--- src/rtl/uart_pkg.sv ---
// Shared definitions for the UART receive engine: bit-time table, FSM states and counter widths.
package uart_pkg;

    localparam int BAUD_CNT_W = 19;
    localparam int BIT_CNT_W  = 4;
    localparam int SHREG_W    = 9;

    // Bit time in clk cycles at 100 MHz, indexed by the BAUD select code.
    localparam logic [BAUD_CNT_W-1:0] BAUD_TABLE [16] = '{
        19'd333333, 19'd83333, 19'd41667, 19'd20833,
        19'd10417,  19'd5208,  19'd2604,  19'd1736,
        19'd868,    19'd434,   19'd217,   19'd109,
        19'd333333, 19'd333333, 19'd333333, 19'd333333
    };

    typedef enum logic [2:0] {
        IDLE,
        START,
        SHIFT,
        STOP,
        DONE
    } rx_state_e;

    function automatic logic [BAUD_CNT_W-1:0] bit_time(input logic [3:0] code);
        return BAUD_TABLE[code];
    endfunction

endpackage

--- src/rtl/uart_baud_timer.sv ---
// Bit-time down-counter: loads a full or half bit time and pulses done_o when it expires.
module uart_baud_timer
    import uart_pkg::*;
(
    input  logic       clk,
    input  logic       reset,
    input  logic       load_i,
    input  logic       half_i,
    input  logic [3:0] baud_i,
    output logic       done_o
);

    logic [BAUD_CNT_W-1:0] cnt_q, cnt_d, load_val;
    logic                  active_q, active_d;

    // done_o fires exactly N cycles after a load of N, so a reload on done keeps bit spacing exact.
    always_comb begin
        load_val = half_i ? (bit_time(baud_i) >> 1) : bit_time(baud_i);
        done_o   = active_q && (cnt_q == BAUD_CNT_W'(1));
        cnt_d    = cnt_q;
        active_d = active_q;
        if (load_i) begin
            cnt_d    = load_val;
            active_d = 1'b1;
        end else if (done_o) begin
            cnt_d    = '0;
            active_d = 1'b0;
        end else if (active_q) begin
            cnt_d = cnt_q - BAUD_CNT_W'(1);
        end
    end

    always_ff @(posedge clk or negedge reset) begin
        if (!reset) begin
            cnt_q    <= '0;
            active_q <= 1'b0;
        end else begin
            cnt_q    <= cnt_d;
            active_q <= active_d;
        end
    end

endmodule

--- src/rtl/uart_rx_engine.sv ---
// UART receiver: synchronizer, frame FSM, shift register and status flags.
// Overrun reporting on OVF is built only when UART_RX_OVERRUN_EN is defined.
module uart_rx_engine
    import uart_pkg::*;
(
    input  logic       clk,
    input  logic       reset,
    input  logic [3:0] BAUD,
    input  logic       EIGHT,
    input  logic       PEN,
    input  logic       OHEL,
    input  logic       RX,
    input  logic       READ,
    output logic [7:0] DATA,
    output logic       RXRDY,
    output logic       PERR,
    output logic       FERR,
    output logic       OVF
);

    rx_state_e              state_q, state_d;
    logic                   sync1_q, sync2_q, rx_prev_q;
    logic [3:0]             baud_q, baud_d;
    logic                   eight_q, eight_d, pen_q, pen_d, ohel_q, ohel_d;
    logic [BIT_CNT_W-1:0]   bit_cnt_q, bit_cnt_d, nbits;
    logic [SHREG_W-1:0]     shreg_q, shreg_d, aligned;
    logic                   stop_q, stop_d;
    logic [7:0]             data_q, data_d;
    logic                   rxrdy_q, rxrdy_d, perr_q, perr_d, ferr_q, ferr_d;
    logic                   tmr_load, tmr_half, tmr_done, par_bit;
    logic [3:0]             tmr_baud;

    assign nbits   = BIT_CNT_W'(7) + BIT_CNT_W'(eight_q) + BIT_CNT_W'(pen_q);
    // Right-justify the received bits so data starts at bit 0 whatever the frame length.
    assign aligned = shreg_q >> (BIT_CNT_W'(SHREG_W) - nbits);
    assign par_bit = eight_q ? aligned[8] : aligned[7];
    assign tmr_baud = (state_q == IDLE) ? BAUD : baud_q;

    uart_baud_timer u_timer (
        .clk    (clk),
        .reset  (reset),
        .load_i (tmr_load),
        .half_i (tmr_half),
        .baud_i (tmr_baud),
        .done_o (tmr_done)
    );

    always_comb begin
        state_d   = state_q;
        baud_d    = baud_q;
        eight_d   = eight_q;
        pen_d     = pen_q;
        ohel_d    = ohel_q;
        bit_cnt_d = bit_cnt_q;
        shreg_d   = shreg_q;
        stop_d    = stop_q;
        data_d    = data_q;
        rxrdy_d   = rxrdy_q;
        perr_d    = perr_q;
        ferr_d    = ferr_q;
        tmr_load  = 1'b0;
        tmr_half  = 1'b0;
        if (READ && rxrdy_q) begin
            rxrdy_d = 1'b0;
            perr_d  = 1'b0;
            ferr_d  = 1'b0;
        end
        case (state_q)
            IDLE: begin
                if (!sync2_q && rx_prev_q) begin
                    state_d   = START;
                    baud_d    = BAUD;
                    eight_d   = EIGHT;
                    pen_d     = PEN;
                    ohel_d    = OHEL;
                    bit_cnt_d = '0;
                    shreg_d   = '0;
                    tmr_load  = 1'b1;
                    tmr_half  = 1'b1;
                end
            end
            START: begin
                if (tmr_done) begin
                    if (!sync2_q) begin
                        state_d  = SHIFT;
                        tmr_load = 1'b1;
                    end else begin
                        state_d = IDLE;
                    end
                end
            end
            SHIFT: begin
                if (tmr_done) begin
                    shreg_d  = {sync2_q, shreg_q[SHREG_W-1:1]};
                    tmr_load = 1'b1;
                    if (bit_cnt_q == nbits - BIT_CNT_W'(1)) begin
                        state_d = STOP;
                    end else begin
                        bit_cnt_d = bit_cnt_q + BIT_CNT_W'(1);
                    end
                end
            end
            STOP: begin
                if (tmr_done) begin
                    stop_d  = sync2_q;
                    state_d = DONE;
                end
            end
            DONE: begin
                data_d  = {eight_q & aligned[7], aligned[6:0]};
                rxrdy_d = 1'b1;
                perr_d  = pen_q & (^aligned[6:0] ^ (eight_q & aligned[7]) ^ par_bit ^ ohel_q);
                ferr_d  = ~stop_q;
                state_d = IDLE;
            end
            default: state_d = IDLE;
        endcase
    end

    always_ff @(posedge clk or negedge reset) begin
        if (!reset) begin
            state_q   <= IDLE;
            sync1_q   <= 1'b1;
            sync2_q   <= 1'b1;
            rx_prev_q <= 1'b1;
            baud_q    <= '0;
            eight_q   <= 1'b0;
            pen_q     <= 1'b0;
            ohel_q    <= 1'b0;
            bit_cnt_q <= '0;
            shreg_q   <= '0;
            stop_q    <= 1'b0;
            data_q    <= 8'h00;
            rxrdy_q   <= 1'b0;
            perr_q    <= 1'b0;
            ferr_q    <= 1'b0;
        end else begin
            state_q   <= state_d;
            sync1_q   <= RX;
            sync2_q   <= sync1_q;
            rx_prev_q <= sync2_q;
            baud_q    <= baud_d;
            eight_q   <= eight_d;
            pen_q     <= pen_d;
            ohel_q    <= ohel_d;
            bit_cnt_q <= bit_cnt_d;
            shreg_q   <= shreg_d;
            stop_q    <= stop_d;
            data_q    <= data_d;
            rxrdy_q   <= rxrdy_d;
            perr_q    <= perr_d;
            ferr_q    <= ferr_d;
        end
    end

`ifdef UART_RX_OVERRUN_EN
    logic ovf_q, ovf_d;

    always_comb begin
        ovf_d = ovf_q;
        if (READ && rxrdy_q) ovf_d = 1'b0;
        if (state_q == DONE) ovf_d = rxrdy_q && !READ;
    end

    always_ff @(posedge clk or negedge reset) begin
        if (!reset) ovf_q <= 1'b0;
        else        ovf_q <= ovf_d;
    end

    assign OVF = ovf_q;
`else
    assign OVF = 1'b0;
`endif

    assign DATA  = data_q;
    assign RXRDY = rxrdy_q;
    assign PERR  = perr_q;
    assign FERR  = ferr_q;

endmodule
--- config.mk ---
export PLATFORM = asap7
export DESIGN_NAME = uart_rx_engine
export DESIGN_NICKNAME = d
export VERILOG_FILES = /design/src/rtl/uart_pkg.sv /design/src/rtl/uart_baud_timer.sv /design/src/rtl/uart_rx_engine.sv
export SDC_FILE = /design/constraint.sdc
export NUM_CORES = 1
export LEC_CHECK = 0
export ABC_AREA = 1
export BUFFER_PORTS_ARGS = -buffer_cell BUFx4_ASAP7_75t_R
export CAP_MARGIN = 20
export CORE_MARGIN = 1.5
export CORE_UTILIZATION = 67
export CORNER = BC
export DETAILED_ROUTE_END_ITERATION = 6
export GPL_TIMING_DRIVEN = 0
export PLACE_DENSITY_LB_ADDON = 0.25
export SLEW_MARGIN = 20
export SYNTH_ARGS = -nofsm -noshare
export SYNTH_HDL_FRONTEND = slang
export SYNTH_SLANG_ARGS = --single-unit
--- constraint.sdc ---
# times in ps, capacitances in fF
create_clock -name clk -period 730 [get_ports clk]
set_clock_uncertainty 20 [all_clocks]
set_input_delay 73 -clock clk [delete_from_list [all_inputs] [get_ports clk]]
set_output_delay 73 -clock clk [all_outputs]
set_load 5 [all_outputs]
Word level (Yosys, flattened, before mapping):

Memory sizes are Yosys's and may differ from the RTL's.
Cells that the tools add are included.

* register bits: 58
* latch bits: 0
* bits in writable memories: 0
* bits in read-only memories: 304
* input bits: 11
* output and inout bits: 12
* word-level logic and storage cells: 94
* memories kept: 1

Memories
* (no name shown): depth 16, width 19, rd ports 1, clocked after Yosys merged registers in 0, write ports 0, RTL line uart_pkg.sv:25 `return BAUD_TABLE[code];`

* add/subtract/negate cells: 6
* $mul: 0
* div/mod/pow operators: 0
* order comparisons: 1
* equality and inequality tests: 12
* shifts and indexed selects: 1
* multiplexer cells: 34
* bitwise operators: 7
* reductions and logical operators: 15

Operators with widths (count)
* $mux W19: 6
* $eq A19 B1 Y1 const B: 1
* $sub A19 B1 Y19 const B: 1
* $mux W9: 2
* $pmux W9 S2: 1
* $mux W4: 4
* $mux W3: 5
* $mux W1: 12
* $pmux W3 S4: 1
* $ne A2 B2 Y1 const B: 5
* $shr A9 B4 Y9: 1
* $pmux W4 S2: 1
* $reduce_xor A7 Y1: 1
* $eq A3 B2 Y1 const B: 2
* $reduce_bool A2 Y1: 3
* $ge A5 B5 Y1 const B: 1
* $not A4 Y5: 1
* $reduce_and A5 Y1: 1
* $add A3 B1 Y4 const A: 1
* $add A4 B1 Y4: 1
* $add A4 B1 Y4 const B: 1
* $eq A4 B4 Y1: 1
* $reduce_and A2 Y1: 2
* $reduce_and A4 Y1: 1
* other kinds (15): 20

Longest topological paths before layout:

Gate-level depths: netlist (run 1).

* word-level depth: 10
* depth in mapped cells: 12
* mapped depth without buffers: 11

By module:

Synthesis (run 1) repeated with hierarchy kept, for this count alone.

* cells, all modules: 521
* area, all modules: 65.304 sq um

By module, submodules not included
* uart_rx_engine: instances 1, cells each 260, area an instance 34.905 sq um, seq. area each 14.405 sq um
* uart_baud_timer: instances 1, cells each 261, area an instance 30.399 sq um, seq. area each 7.582 sq um

Worst setup path before layout (run 1):

OpenSTA, ideal clock, no wires.

* path type: reg-to-reg
* start: register state_q[1]
* end: register u_timer.cnt_q[14]
* arrival time: 220.9 ps
* data required time: 695.1 ps
* path slack: 474.2 ps
* stages on the path, launching flop included: 11
* path buffers: 1
* cells stage by stage: DFFASRHQNx1 -> INVx3 -> OR4x1 -> INVx2 -> OR2x2 -> NAND2x2 -> INVx3 -> BUFx6f -> OA21x2 -> NAND2x1 -> NAND2x2

* longest elaborated chain between the ends: 8
* elaborated cells on any way between the ends: 13

Ends and longest elaborated chain
* start, declared: RTL line uart_rx_engine.sv:21 `rx_state_e state_q, state_d;`
* start signal, assigned: RTL line uart_rx_engine.sv:138 `state_q <= state_d;`
* $logic_not A3 Y1: RTL line uart_rx_engine.sv:37, uart_rx_engine.sv:68
* $mux W4: RTL line uart_rx_engine.sv:37 `assign tmr_baud = (state_q == IDLE) ? BAUD : baud_q;`
* $not A4 Y5 (implied by the code): RTL line uart_pkg.sv:25
* $mem_v2 Z16 W19
* $mux W19 (implied by the code) (2 in a row): RTL line uart_pkg.sv:25
* $mux W19: RTL line uart_baud_timer.sv:18 `load_val = half_i ? (bit_time(baud_i) >> 1) : bit_time(baud_i);`
* $mux W19: RTL line uart_baud_timer.sv:22 `if (load_i) begin`
* end signal, assigned: RTL line uart_baud_timer.sv:38 `cnt_q <= cnt_d;`
* end, declared: RTL line uart_baud_timer.sv:13 `logic [BAUD_CNT_W-1:0] cnt_q, cnt_d, load_val;`

Several ways; a longest one is shown, not always the timed one. The select of a mux whose other input is x is not followed.
A chain may end at the register's enable or synchronous reset.

Final worst setup path (run 1):

Ends and elaborated chain as after synthesis.

==> metrics, run 1 <==
outcome completed; DRC violations left 0; Nets 630; Detail Route M3 WL ~580 µm; TritonCTS Buffers 9; most frequent cells in the layout 69 x NAND2x1_ASAP7_75t_R, 62 x NOR2x1_ASAP7_75t_R, 58 x DFFASRHQNx1_ASAP7_75t_R, 58 x TIEHIx1_ASAP7_75t_R, 56 x INVx1_ASAP7_75t_R; clock slew seen by the registers of the worst setup and hold paths 24 ps; DRC violation total after the first TritonRoute iteration 76; hold bufs inserted after CTS 0; Yosys warning total 1; post-route ant nets 0; DIE AREA about 170 µm²; Die X approximately 13 µm; Chip Height between 10 and 15 µm; Final Max Slew Viols 0; maximum buffer depth of the clock tree 2; core area slightly below 100 µm²; sort of element at the start of the critical path register; post-synthesis instance area about 68 µm²; post-cts sizing count 0; number of flip-flops and latches in the synthesized netlist 58; power consumption about 0.00071 W; unrepaired setup endpoints after global routing false; total number of clock tree sinks between 50 and 60; relative slew slack a little over three fifths; Util after Layout between 70% and 80%; WL M4 roughly 130 µm; number of buffers added for setup after CTS 0; final critical delay including setup and external delays 283.0 ps; Worst Setup Path Type reg2reg; data arrival at the endpoint of the critical path about 300 ps; overflow left after global routing 0; type of the most critical hold path reg2reg; slew at the pin closest to its max-slew limit ~120 ps; leading cell type in the layout, fill and taps excluded NAND2x1_ASAP7_75t_R; largest net degree at the start of global routing 59; fraction of final layout cells sized beyond drive strength 1 between 20% and 30%; clock insertion delay at the later pin of the skew report ~45 ps; final wirelength between 1000 and 1500 µm; max capacitance violation total 0; proportion of synthesized chip area in sequential cells 32.51%; overall track demand over capacity in global routing about 8.9%; M2 wire length about 440 µm; number of fill cells between 400 and 500; Lkg Pwr approximately 43 nW; IO Port Bufs 21; worst hold start sync1_q$_DFF_PN1_; total via count after detailed routing approximately 4700; first-pass iteration count of the detailed router 4; number of antenna cells inserted 0; FP Rows 36; Crit path required time roughly 740 ps; Final Hold Violating Endpoints 0; wire length of the first global-routing pass around 2000 µm; Total Neg Setup Slack 0 ps; share of the clock period used by the worst path after layout 38.76%; Finish-stage setup viols 0; count of different cell masters after synthesis 35; via count of the first global-routing pass approximately 4400; CTS tree built; Worst Path Max Fanout 10; placed instance area roughly 74 µm²; area of all placed cells without fillers 75.90 µm²; peak supply drop approximately 2700 µV; total power density per cell area between 9000 and 10000 nW/µm²; CTS Root Cell BUFx2_ASAP7_75t_R; global placement routability congestion 0.5534; Crit. End Element register; Initial Util a little over two thirds; average routed wire per standard cell roughly 1.7 µm; highest clock rate 3534 MHz; post-synthesis to final-layout area growth 12.25%; syn avg cell area between 0.1 and 0.15 µm²; startpoint of the worst-slack reg-to-reg timing path state_q[1]$_DFFE_PN0P_; total half-perimeter wirelength after legalization and detailed placement 925.3 µm; ratio of routed vias to standard cells between 6 and 7; H-Tree Depth 3; Critical Path Start state_q[1]$_DFFE_PN0P_; cell count after synthesis 530; boundary pin count 23
Yosys cell counts:
cell                      n  share of area [%]
AO21x1_ASAP7_75t_R       32                4.1
OA21x2_ASAP7_75t_R       20                3.0
AND2x4_ASAP7_75t_R        1               0.22
BUFx4f_ASAP7_75t_R        2               0.34
NOR2x1_ASAP7_75t_R       62                8.0
AOI221x1_ASAP7_75t_R      1               0.30
AND3x1_ASAP7_75t_R       16                2.1
TIEHIx1_ASAP7_75t_R       1              0.065
NOR2x2_ASAP7_75t_R        2               0.43
OAI22x1_ASAP7_75t_R      11                2.4
OR3x1_ASAP7_75t_R         1               0.13
NAND3x1_ASAP7_75t_R       8                1.9
OR2x2_ASAP7_75t_R         6               0.78
NAND2x2_ASAP7_75t_R       6                1.3
INVx3_ASAP7_75t_R         3               0.32
BUFx2_ASAP7_75t_R        16                1.7
AND2x2_ASAP7_75t_R       29                3.8
NAND2x1_ASAP7_75t_R      69                8.9
AOI21x1_ASAP7_75t_R      34                5.9
DFFASRHQNx1_ASAP7_75t_R  58                 33
AOI22x1_ASAP7_75t_R       6                1.3
XNOR2x2_ASAP7_75t_R       7                1.7
AO22x1_ASAP7_75t_R        1               0.19
BUFx6f_ASAP7_75t_R        2               0.43
OAI21x1_ASAP7_75t_R      41                7.1
BUFx12f_ASAP7_75t_R       1               0.39
OR4x1_ASAP7_75t_R         4               0.60
INVx2_ASAP7_75t_R         4               0.34
NOR3x1_ASAP7_75t_R        3               0.71
BUFx3_ASAP7_75t_R         3               0.39
XOR2x2_ASAP7_75t_R       16                3.8
AND4x1_ASAP7_75t_R        6               0.91
AO31x2_ASAP7_75t_R        1               0.34
INVx1_ASAP7_75t_R        56                3.6
TIELOx1_ASAP7_75t_R       1              0.065
power breakdown:
group          internal, W  switching, W
combinational     0.000166      0.000273
clock            0.0000432     0.0000464
sequential        0.000141     0.0000389
worst max-delay path, stage by stage, from the launching register on:
cell                     delay (ps)
DFFASRHQNx1_ASAP7_75t_R          67
INVx3_ASAP7_75t_R                16
OR4x1_ASAP7_75t_R                38
OAI21x1_ASAP7_75t_R              21
NOR2x2_ASAP7_75t_R               23
INVx1_ASAP7_75t_R                14
BUFx2_ASAP7_75t_R                27
OA21x2_ASAP7_75t_R               20
NAND2x1_ASAP7_75t_R               9
NAND2x2_ASAP7_75t_R               9
worst paths after layout:
kind	slack, ps	end	cells after the start
max	447	u_timer.cnt_q[14]$_DFFE_PN0P_	9
min	10	sync2_q$_DFF_PN1_	1
max reg2reg	447	u_timer.cnt_q[14]$_DFFE_PN0P_	9
min reg2reg	10	sync2_q$_DFF_PN1_	1
max in group asynchronous	622	sync2_q$_DFF_PN1_	1
min in group asynchronous	21	baud_q[2]$_DFFE_PN0P_	1
per-stage QoR:
stage / setup WS, ps / hold slack, ps / instances
after floorplan: 474.2 / 10.83 / 587
after global placement: 458.5 / 11.03 / 680
after detailed placement: 455.8 / 13.04 / 680
after CTS: 450.9 / 8.821 / 695
after global routing: 443.1 / 5.577 / 695
final: 447.0 / 9.637 / 695
cells by family (layout without fill, tap and decap cells):
| group | Yosys count | after routing | share of synthesized area (%) |
|---|---|---|---|
| buffers and inverters | 87 | 123 | 7.568 |
| and+or+nand+nor | 213 | 213 | 29.73 |
| DFF | 58 | 58 | 32.51 |
| other | 2 | 59 | 0.1294 |
| xor gates and xnor gates | 23 | 23 | 5.455 |
| AOI/OAI and AO/OA | 147 | 147 | 24.60 |
layout make-up:
cell class	instances	area, µm²	share of cell area (%)
Tie cell	59	2.581	3.400
Inverter	63	2.901	3.823
Timing Repair Buffer	21	2.143	2.824
Sequential cell	58	21.99	28.97
Clock buffer	12	1.298	1.710
Clock inverter	3	0.2479	0.3265
Buffer	24	2.216	2.920
Multi-Input combinational cell	383	40.43	53.27
Tap cell	72	2.100	2.766
flip-flops by register name (all words and copies together), names as in the netlist:
name              count
u_timer.cnt_q        19
sync1_q               1
ohel_q                1
rx_prev_q             1
FERR                  1
pen_q                 1
stop_q                1
DATA                  8
baud_q                4
eight_q               1
u_timer.active_q      1
RXRDY                 1
bit_cnt_q             4
state_q               3
PERR                  1
shreg_q               9
sync2_q               1
routing by layer:
| layer | vias up | share of wire [%] | track usage, % |
|---|---|---|---|
| M1 | 1838 | - | - |
| M2 | 2522 | 37 | 21.06 |
| M3 | 279 | 49 | 18.13 |
| M4 | 27 | 11 | 1.920 |
| M5 | 0 | 2.5 | 2.461 |
| M6 | 0 | 0 | 0 |
| M7 | - | 0 | 0 |
Note: power is estimated with default switching activity, not from simulation.
==> inputs of run 2 (changes only) <==
CORE_UTILIZATION = 56   (was 67)
clock period = 228 ps   (was 730 ps; I/O delays follow)
==> run 2 against run 1 <==
Effect of this change: the run now ends with setup timing unresolved; clock power grew to 3.8 times the previous value; register-to-register slack worse by 470 ps; global-route usage is 0.27 points lower; power grew to 3.9 times the previous value; die area is 15% higher; critical endpoint unchanged.
==> metrics, run 2 (synthesized netlist as in run 1, its figures left out) <==
TritonCTS Buffers 9; Die X approximately 14 µm; highest clock rate between 3000 and 4000 MHz; outcome finished with violations; overflow left after global routing 0; Finish-stage setup viols 25; H-Tree Depth 3; Crit path required time 240 ps; Nets between 700 and 800; Initial Util 57.12%; DRC violation total after the first TritonRoute iteration between 100 and 150; total power density per cell area between 30000 and 40000 nW/µm²; via count of the first global-routing pass 4777; share of the clock period used by the worst path after layout 110.9%; total via count after detailed routing 5316; number of cells on the worst hold path 5; hold slack final between 0.7 and 0.8 ps; clock slew seen by the registers of the worst setup and hold paths roughly 15 ps; Final Max Slew Viols 0; number of fill cells roughly 560; DRC violations left 0; max capacitance violation total 0; boundary pin count 23; fraction of final layout cells sized beyond drive strength 1 between 30% and 40%; DIE AREA ~200 µm²; relative slew slack about 42%; Lkg Pwr between 50 and 60 nW; number of antenna cells inserted 0; failing checks setup timing; average routed wire per standard cell roughly 1.8 µm; sort of element at the start of the critical path register; Worst Path Max Fanout 5; FP Rows 40; most frequent cells in the layout 64 x BUFx3_ASAP7_75t_R, 58 x DFFASRHQNx1_ASAP7_75t_R, 58 x TIEHIx1_ASAP7_75t_R; maximum buffer depth of the clock tree 2; Crit. End Element register; data arrival at the endpoint of the critical path approximately 270 ps; ratio of routed vias to standard cells between 6 and 7; unrepaired setup endpoints after global routing true; final critical-path setup slack -24.82 ps; IO Port Bufs 21; flip-flop count of the largest register, all copies and words added 19; peak supply drop between 10000 and 15000 µV; Worst Setup Path Type reg2reg; total number of clock tree sinks 58; largest net degree at the start of global routing 56; first-pass iteration count of the detailed router 3; worst reg-to-reg path cell count 11; Worst Hold Path EP RXRDY$_DFFE_PN0P_; core area approximately 120 µm²; final critical delay including setup and external delays roughly 250 ps; clock insertion delay at the later pin of the skew report around 47 ps; leading cell type in the layout, fill and taps excluded BUFx3_ASAP7_75t_R; worst hold start READ; type of the most critical hold path in2reg; startpoint of the worst-slack reg-to-reg timing path state_q[0]$_DFFE_PN0P_; global placement routability congestion about 0.54; Final Hold Violating Endpoints 0; wire length of the first global-routing pass between 2000 and 2500 µm; post-route ant nets 0; final wirelength between 1000 and 1500 µm; reg-to-reg setup timing slack -25 ps; Chip Height about 14 µm; slew at the pin closest to its max-slew limit 185.2 ps; total half-perimeter wirelength after legalization and detailed placement roughly 930 µm; r2r endpoint u_timer.cnt_q[14]$_DFFE_PN0P_; Critical Path Start state_q[0]$_DFFE_PN0P_; CTS tree built; power consumption around 0.0028 W; CTS Root Cell BUFx4_ASAP7_75t_R; post-synthesis to final-layout area growth 29.93%; register bank with the most flops u_timer.cnt_q; overall track demand over capacity in global routing under 10%
## run 2: metrics by stage
stage	setup TNS (ps)	utilization [%]	area, µm²	setup WS, ps	std cells
after floorplan	-444.1	-	70.65	-27.60	587
after global placement	-983.4	63.46	75.13	-43.96	688
after detailed placement	-1029	63.46	75.13	-45.01	688
after CTS	-453.1	70.50	83.47	-21.36	773
after global routing	-636.0	74.21	87.86	-31.05	807
final	-443.3	74.21	87.86	-24.82	807
## run 2: worst max-delay path by stage
stage / to / cells past startpoint
2_1_floorplan: u_timer.cnt_q[14]$_DFFE_PN0P_ / 10
5_1_grt: u_timer.cnt_q[9]$_DFFE_PN0P_ / 12
3_3_place_gp: u_timer.cnt_q[14]$_DFFE_PN0P_ / 9
4_1_cts: u_timer.cnt_q[14]$_DFFE_PN0P_ / 11
6_report: u_timer.cnt_q[14]$_DFFE_PN0P_ / 11
3_5_place_dp: u_timer.cnt_q[3]$_DFFE_PN0P_ / 12
## run 2: area by class of cell
cell class	instances	area (µm²)	share of cell area (%)
Clock inverter	3	0.2333	0.2655
Buffer	24	2.887	3.286
Clock buffer	13	1.677	1.908
Sequential cell	58	21.99	25.02
Multi-Input combinational cell	384	42.08	47.89
Inverter	63	2.931	3.336
Tap cell	80	2.333	2.655
Tie cell	59	2.581	2.937
Timing Repair Buffer	123	11.15	12.69
## run 2: worst max-delay path, cell delays in order (launching register included)
cell	delay, ps
DFFASRHQNx1_ASAP7_75t_R	47
BUFx3_ASAP7_75t_R	18
NAND2x2_ASAP7_75t_R	10
OR4x2_ASAP7_75t_R	36
OAI21x1_ASAP7_75t_R	15
BUFx6f_ASAP7_75t_R	18
NAND2x2_ASAP7_75t_R	9
INVx3_ASAP7_75t_R	10
BUFx6f_ASAP7_75t_R	16
OA21x2_ASAP7_75t_R	19
NAND2x2_ASAP7_75t_R	8
NAND2x2_ASAP7_75t_R	7
## run 2: routing by layer
metal,vias up,wire length [µm],global-route usage [%]
M7,-,0,0
M6,0,0,0
M4,28,131,2.367
M3,314,729,17.62
M1,2045,-,-
M5,2,22,1.516
M2,2927,536,20.66
## run 2: timing repair
action	CTS	global route
setup buffers	38	30
setup endpoints to repair	37	37
endpoints found under the hold margin	69	0
pin swaps	29	32
resized for setup	13	33
hold buffers	28	0
gates cloned	3	4
## run 2: power breakdown
| group | internal [W] | switching, W |
|---|---|---|
| clock network | 0.000189 | 0.000154 |
| registers | 0.000454 | 0.000105 |
| logic | 0.000852 | 0.00104 |
==> inputs of run 3 (changes only) <==
ABC_AREA = unset   (was 1)
==> run 3 against run 2 <==
Effect of this change: the flow still finishes with violations (setup timing); global-route usage rose by 1.4 points; cell count fell by 3.7%; combinational power fell by 58%; sequential cell count did not move; utilization rose by 0.54 points; final area rose by 0.23%; die area fell by 0.37%; worst hold slack improved by 1.4 ps; setup slack got worse by 5.1 ps; first-iteration DRC count rose by 20%; power fell by 45%; synthesized area fell by 0.47%; critical endpoint is now u_timer.cnt_q[2]$_DFFE_PN0P_.
==> metrics, run 3 <==
syn avg cell area about 0.13 µm²; boundary pin count 23; total power density per cell area ~17000 nW/µm²; overall track demand over capacity in global routing about a tenth; via count of the first global-routing pass between 5000 and 6000; worst hold start READ; Worst Setup Path Type reg2reg; DRC violations left 0; proportion of synthesized chip area in sequential cells around 33%; first-pass iteration count of the detailed router 4; Lkg Pwr approximately 60 nW; Die X around 14 µm; TritonCTS Buffers 9; sort of element at the start of the critical path register; number of antenna cells inserted 0; number of flip-flops and latches in the synthesized netlist just under 60; Yosys warning total 1; Worst Path Max Fanout 6; worst reg-to-reg path cell count 9; global placement routability congestion ~0.6; hold slack final 2.190 ps; overflow left after global routing 0; power consumption 0.001537 W; most frequently used cell type in the post-synthesis netlist DFFASRHQNx1_ASAP7_75t_R; core area around 120 µm²; routing layer with the top usage in global route M2; CTS Root Cell BUFx4_ASAP7_75t_R; Most used DFF post-synth DFFASRHQNx1_ASAP7_75t_R; Worst Hold Path EP RXRDY$_DFFE_PN0P_; FP Rows 40; DIE AREA about 200 µm²; largest net degree at the start of global routing 56; most frequent cells in the layout 58 x DFFASRHQNx1_ASAP7_75t_R, 58 x TIEHIx1_ASAP7_75t_R, 56 x BUFx3_ASAP7_75t_R; register bank with the most flops u_timer.cnt_q; area share of the largest cell type after synthesis between 30% and 40%; outcome finished with violations; final wirelength ~1700 µm; Initial Util between 50% and 60%; DRC violation total after the first TritonRoute iteration between 150 and 200; H-Tree Depth 3; peak supply drop 13230 µV; slew at the pin closest to its max-slew limit roughly 190 ps; top cells by count, synth 58 x DFFASRHQNx1_ASAP7_75t_R, 45 x AO21x1_ASAP7_75t_R, 44 x INVx1_ASAP7_75t_R; count of different cell masters after synthesis 39; share of the clock period used by the worst path after layout 113.1%; relative slew slack 39.98%; IO Port Bufs 21; Final Max Slew Viols 0; cell count after synthesis 509; startpoint of the worst-slack reg-to-reg timing path state_q[0]$_DFFE_PN0P_; dominant cell type by area after synthesis DFFASRHQNx1_ASAP7_75t_R; data arrival at the endpoint of the critical path ~280 ps; average routed wire per standard cell approximately 2.2 µm; total number of clock tree sinks 58; Chip Height 13.96 µm; number of fill cells between 500 and 600; highest clock rate roughly 3900 MHz; cell types occupying the most area after synthesis DFFASRHQNx1_ASAP7_75t_R 33%, AO211x2_ASAP7_75t_R 6.9%, OA21x2_ASAP7_75t_R 5.9%; maximum buffer depth of the clock tree 2; M4 Use GR 2.630%; area of all placed cells without fillers a little under 90 µm²; final critical-path setup slack -29.95 ps; type of the most critical hold path in2reg; max capacitance violation total 0; reg-to-reg setup timing slack -30 ps; unrepaired setup endpoints after global routing true; CTS tree built; share of async-settable or async-resettable flops after synthesis 100.0%; Finish-stage setup viols 29; routing usage on M3 about a fifth; clock slew seen by the registers of the worst setup and hold paths 17 ps; post-synthesis instance area a little under 70 µm²; flip-flop count of the largest register, all copies and words added 19; Final Hold Violating Endpoints 0; r2r endpoint u_timer.cnt_q[2]$_DFFE_PN0P_; wire length of the first global-routing pass roughly 2600 µm; ratio of routed vias to standard cells 7.680; Crit. End Element register; failing checks setup timing; clock insertion delay at the later pin of the skew report between 40 and 50 ps; Nets around 700; Crit path required time around 250 ps; M2 Use GR between 20% and 30%; post-synthesis to final-layout area growth 30.85%; total half-perimeter wirelength after legalization and detailed placement about 1100 µm; post-route ant nets 0; fraction of final layout cells sized beyond drive strength 1 44.91%; total via count after detailed routing 5967; final critical delay including setup and external delays approximately 260 ps; placed instance area between 70 and 80 µm²; number of cells on the worst hold path 5
## run 3: cell count changes after synthesis, moves of 15 or more
cell | before | now
OAI21x1_ASAP7_75t_R | 41 | 15
AO211x2_ASAP7_75t_R | 0 | 20
OA211x2_ASAP7_75t_R | 0 | 24
OR3x1_ASAP7_75t_R | 1 | 27
NOR2x1_ASAP7_75t_R | 62 | 15
AOI21x1_ASAP7_75t_R | 34 | 15
XOR2x2_ASAP7_75t_R | 16 | 1
AND3x1_ASAP7_75t_R | 16 | 37
NAND2x1_ASAP7_75t_R | 69 | 31
OA21x2_ASAP7_75t_R | 20 | 39
## run 3: worst max-delay path, cell delays in order, from the launching register on
cell,delay (ps)
DFFASRHQNx1_ASAP7_75t_R,47
BUFx3_ASAP7_75t_R,20
NAND3x2_ASAP7_75t_R,10
BUFx6f_ASAP7_75t_R,16
AOI21x1_ASAP7_75t_R,28
NAND2x2_ASAP7_75t_R,11
OA211x2_ASAP7_75t_R,29
OR3x1_ASAP7_75t_R,20
OA211x2_ASAP7_75t_R,26
AO221x1_ASAP7_75t_R,22
## run 3: kinds of logic (layout without fill, tap and decap cells)
| family | after synthesis | count (layout) | share of synthesized area (%) |
|---|---|---|---|
| other | 2 | 59 | 0.1300 |
| buffers and inverters | 82 | 211 | 7.409 |
| adders and majority gates | 1 | 1 | 0.1950 |
| DFF | 58 | 58 | 32.67 |
| xor gates and xnor gates | 7 | 7 | 1.668 |
| AOI/OAI and AO/OA | 186 | 187 | 33.54 |
| and+or+nand+nor | 173 | 174 | 24.39 |
## run 3: layer usage
layer	up-vias	wire, µm
M3	548	831
M1	2154	-
M7	-	0
M6	0	0
M2	3234	588
M4	29	250
M5	2	21
## run 3: repair_timing
| item | in CTS | in global routing |
|---|---|---|
| setup endpoints to repair | 42 | 38 |
| gates cloned | 4 | 5 |
| resized for setup | 52 | 20 |
| pin swaps | 27 | 21 |
| hold endpoints to repair | 68 | 0 |
| setup buffers | 50 | 10 |
| hold buffers | 27 | 0 |
## run 3: how the worst max path moves through the flow
stage	start	endpoint	depth (start not counted)
2_1_floorplan	state_q[2]$_DFFE_PN0P_	u_timer.cnt_q[1]$_DFFE_PN0P_	8
3_3_place_gp	state_q[0]$_DFFE_PN0P_	u_timer.cnt_q[8]$_DFFE_PN0P_	9
3_5_place_dp	state_q[2]$_DFFE_PN0P_	u_timer.cnt_q[4]$_DFFE_PN0P_	8
4_1_cts	state_q[2]$_DFFE_PN0P_	u_timer.cnt_q[8]$_DFFE_PN0P_	9
5_1_grt	state_q[2]$_DFFE_PN0P_	u_timer.cnt_q[2]$_DFFE_PN0P_	9
6_report	state_q[0]$_DFFE_PN0P_	u_timer.cnt_q[2]$_DFFE_PN0P_	9
## run 3: layout make-up
cell class | count | area (µm²) | area share (%)
multi-input cells | 369 | 41.42 | 47.04
flip-flops and latches | 58 | 21.99 | 24.97
repair buffers | 115 | 10.60 | 12.04
plain buffers | 35 | 5.030 | 5.712
tie cells | 59 | 2.581 | 2.930
well taps | 80 | 2.333 | 2.649
inverters | 45 | 2.114 | 2.401
clock buffers | 14 | 1.808 | 2.053
clock inverters | 2 | 0.1895 | 0.2152
## run 3: per-stage QoR
step,std cells,setup TNS [ps],util [%],worst slack [ps]
2_1_floorplan,566,-278.0,-,-22.51
3_3_place_gp,667,-718.3,63.69,-34.83
3_5_place_dp,667,-796.0,63.69,-38.39
4_1_cts,762,-346.4,72.65,-24.46
5_1_grt,777,-645.2,74.75,-35.37
6_report,777,-517.0,74.75,-29.95
## run 3: report_power, final
group | switching (W) | leakage (nW) | internal (W)
sequential | 0.0000409 | 6.28 | 0.000343
clock | 0.000153 | 1.64 | 0.000203
combinational | 0.000380 | 50.7 | 0.000417
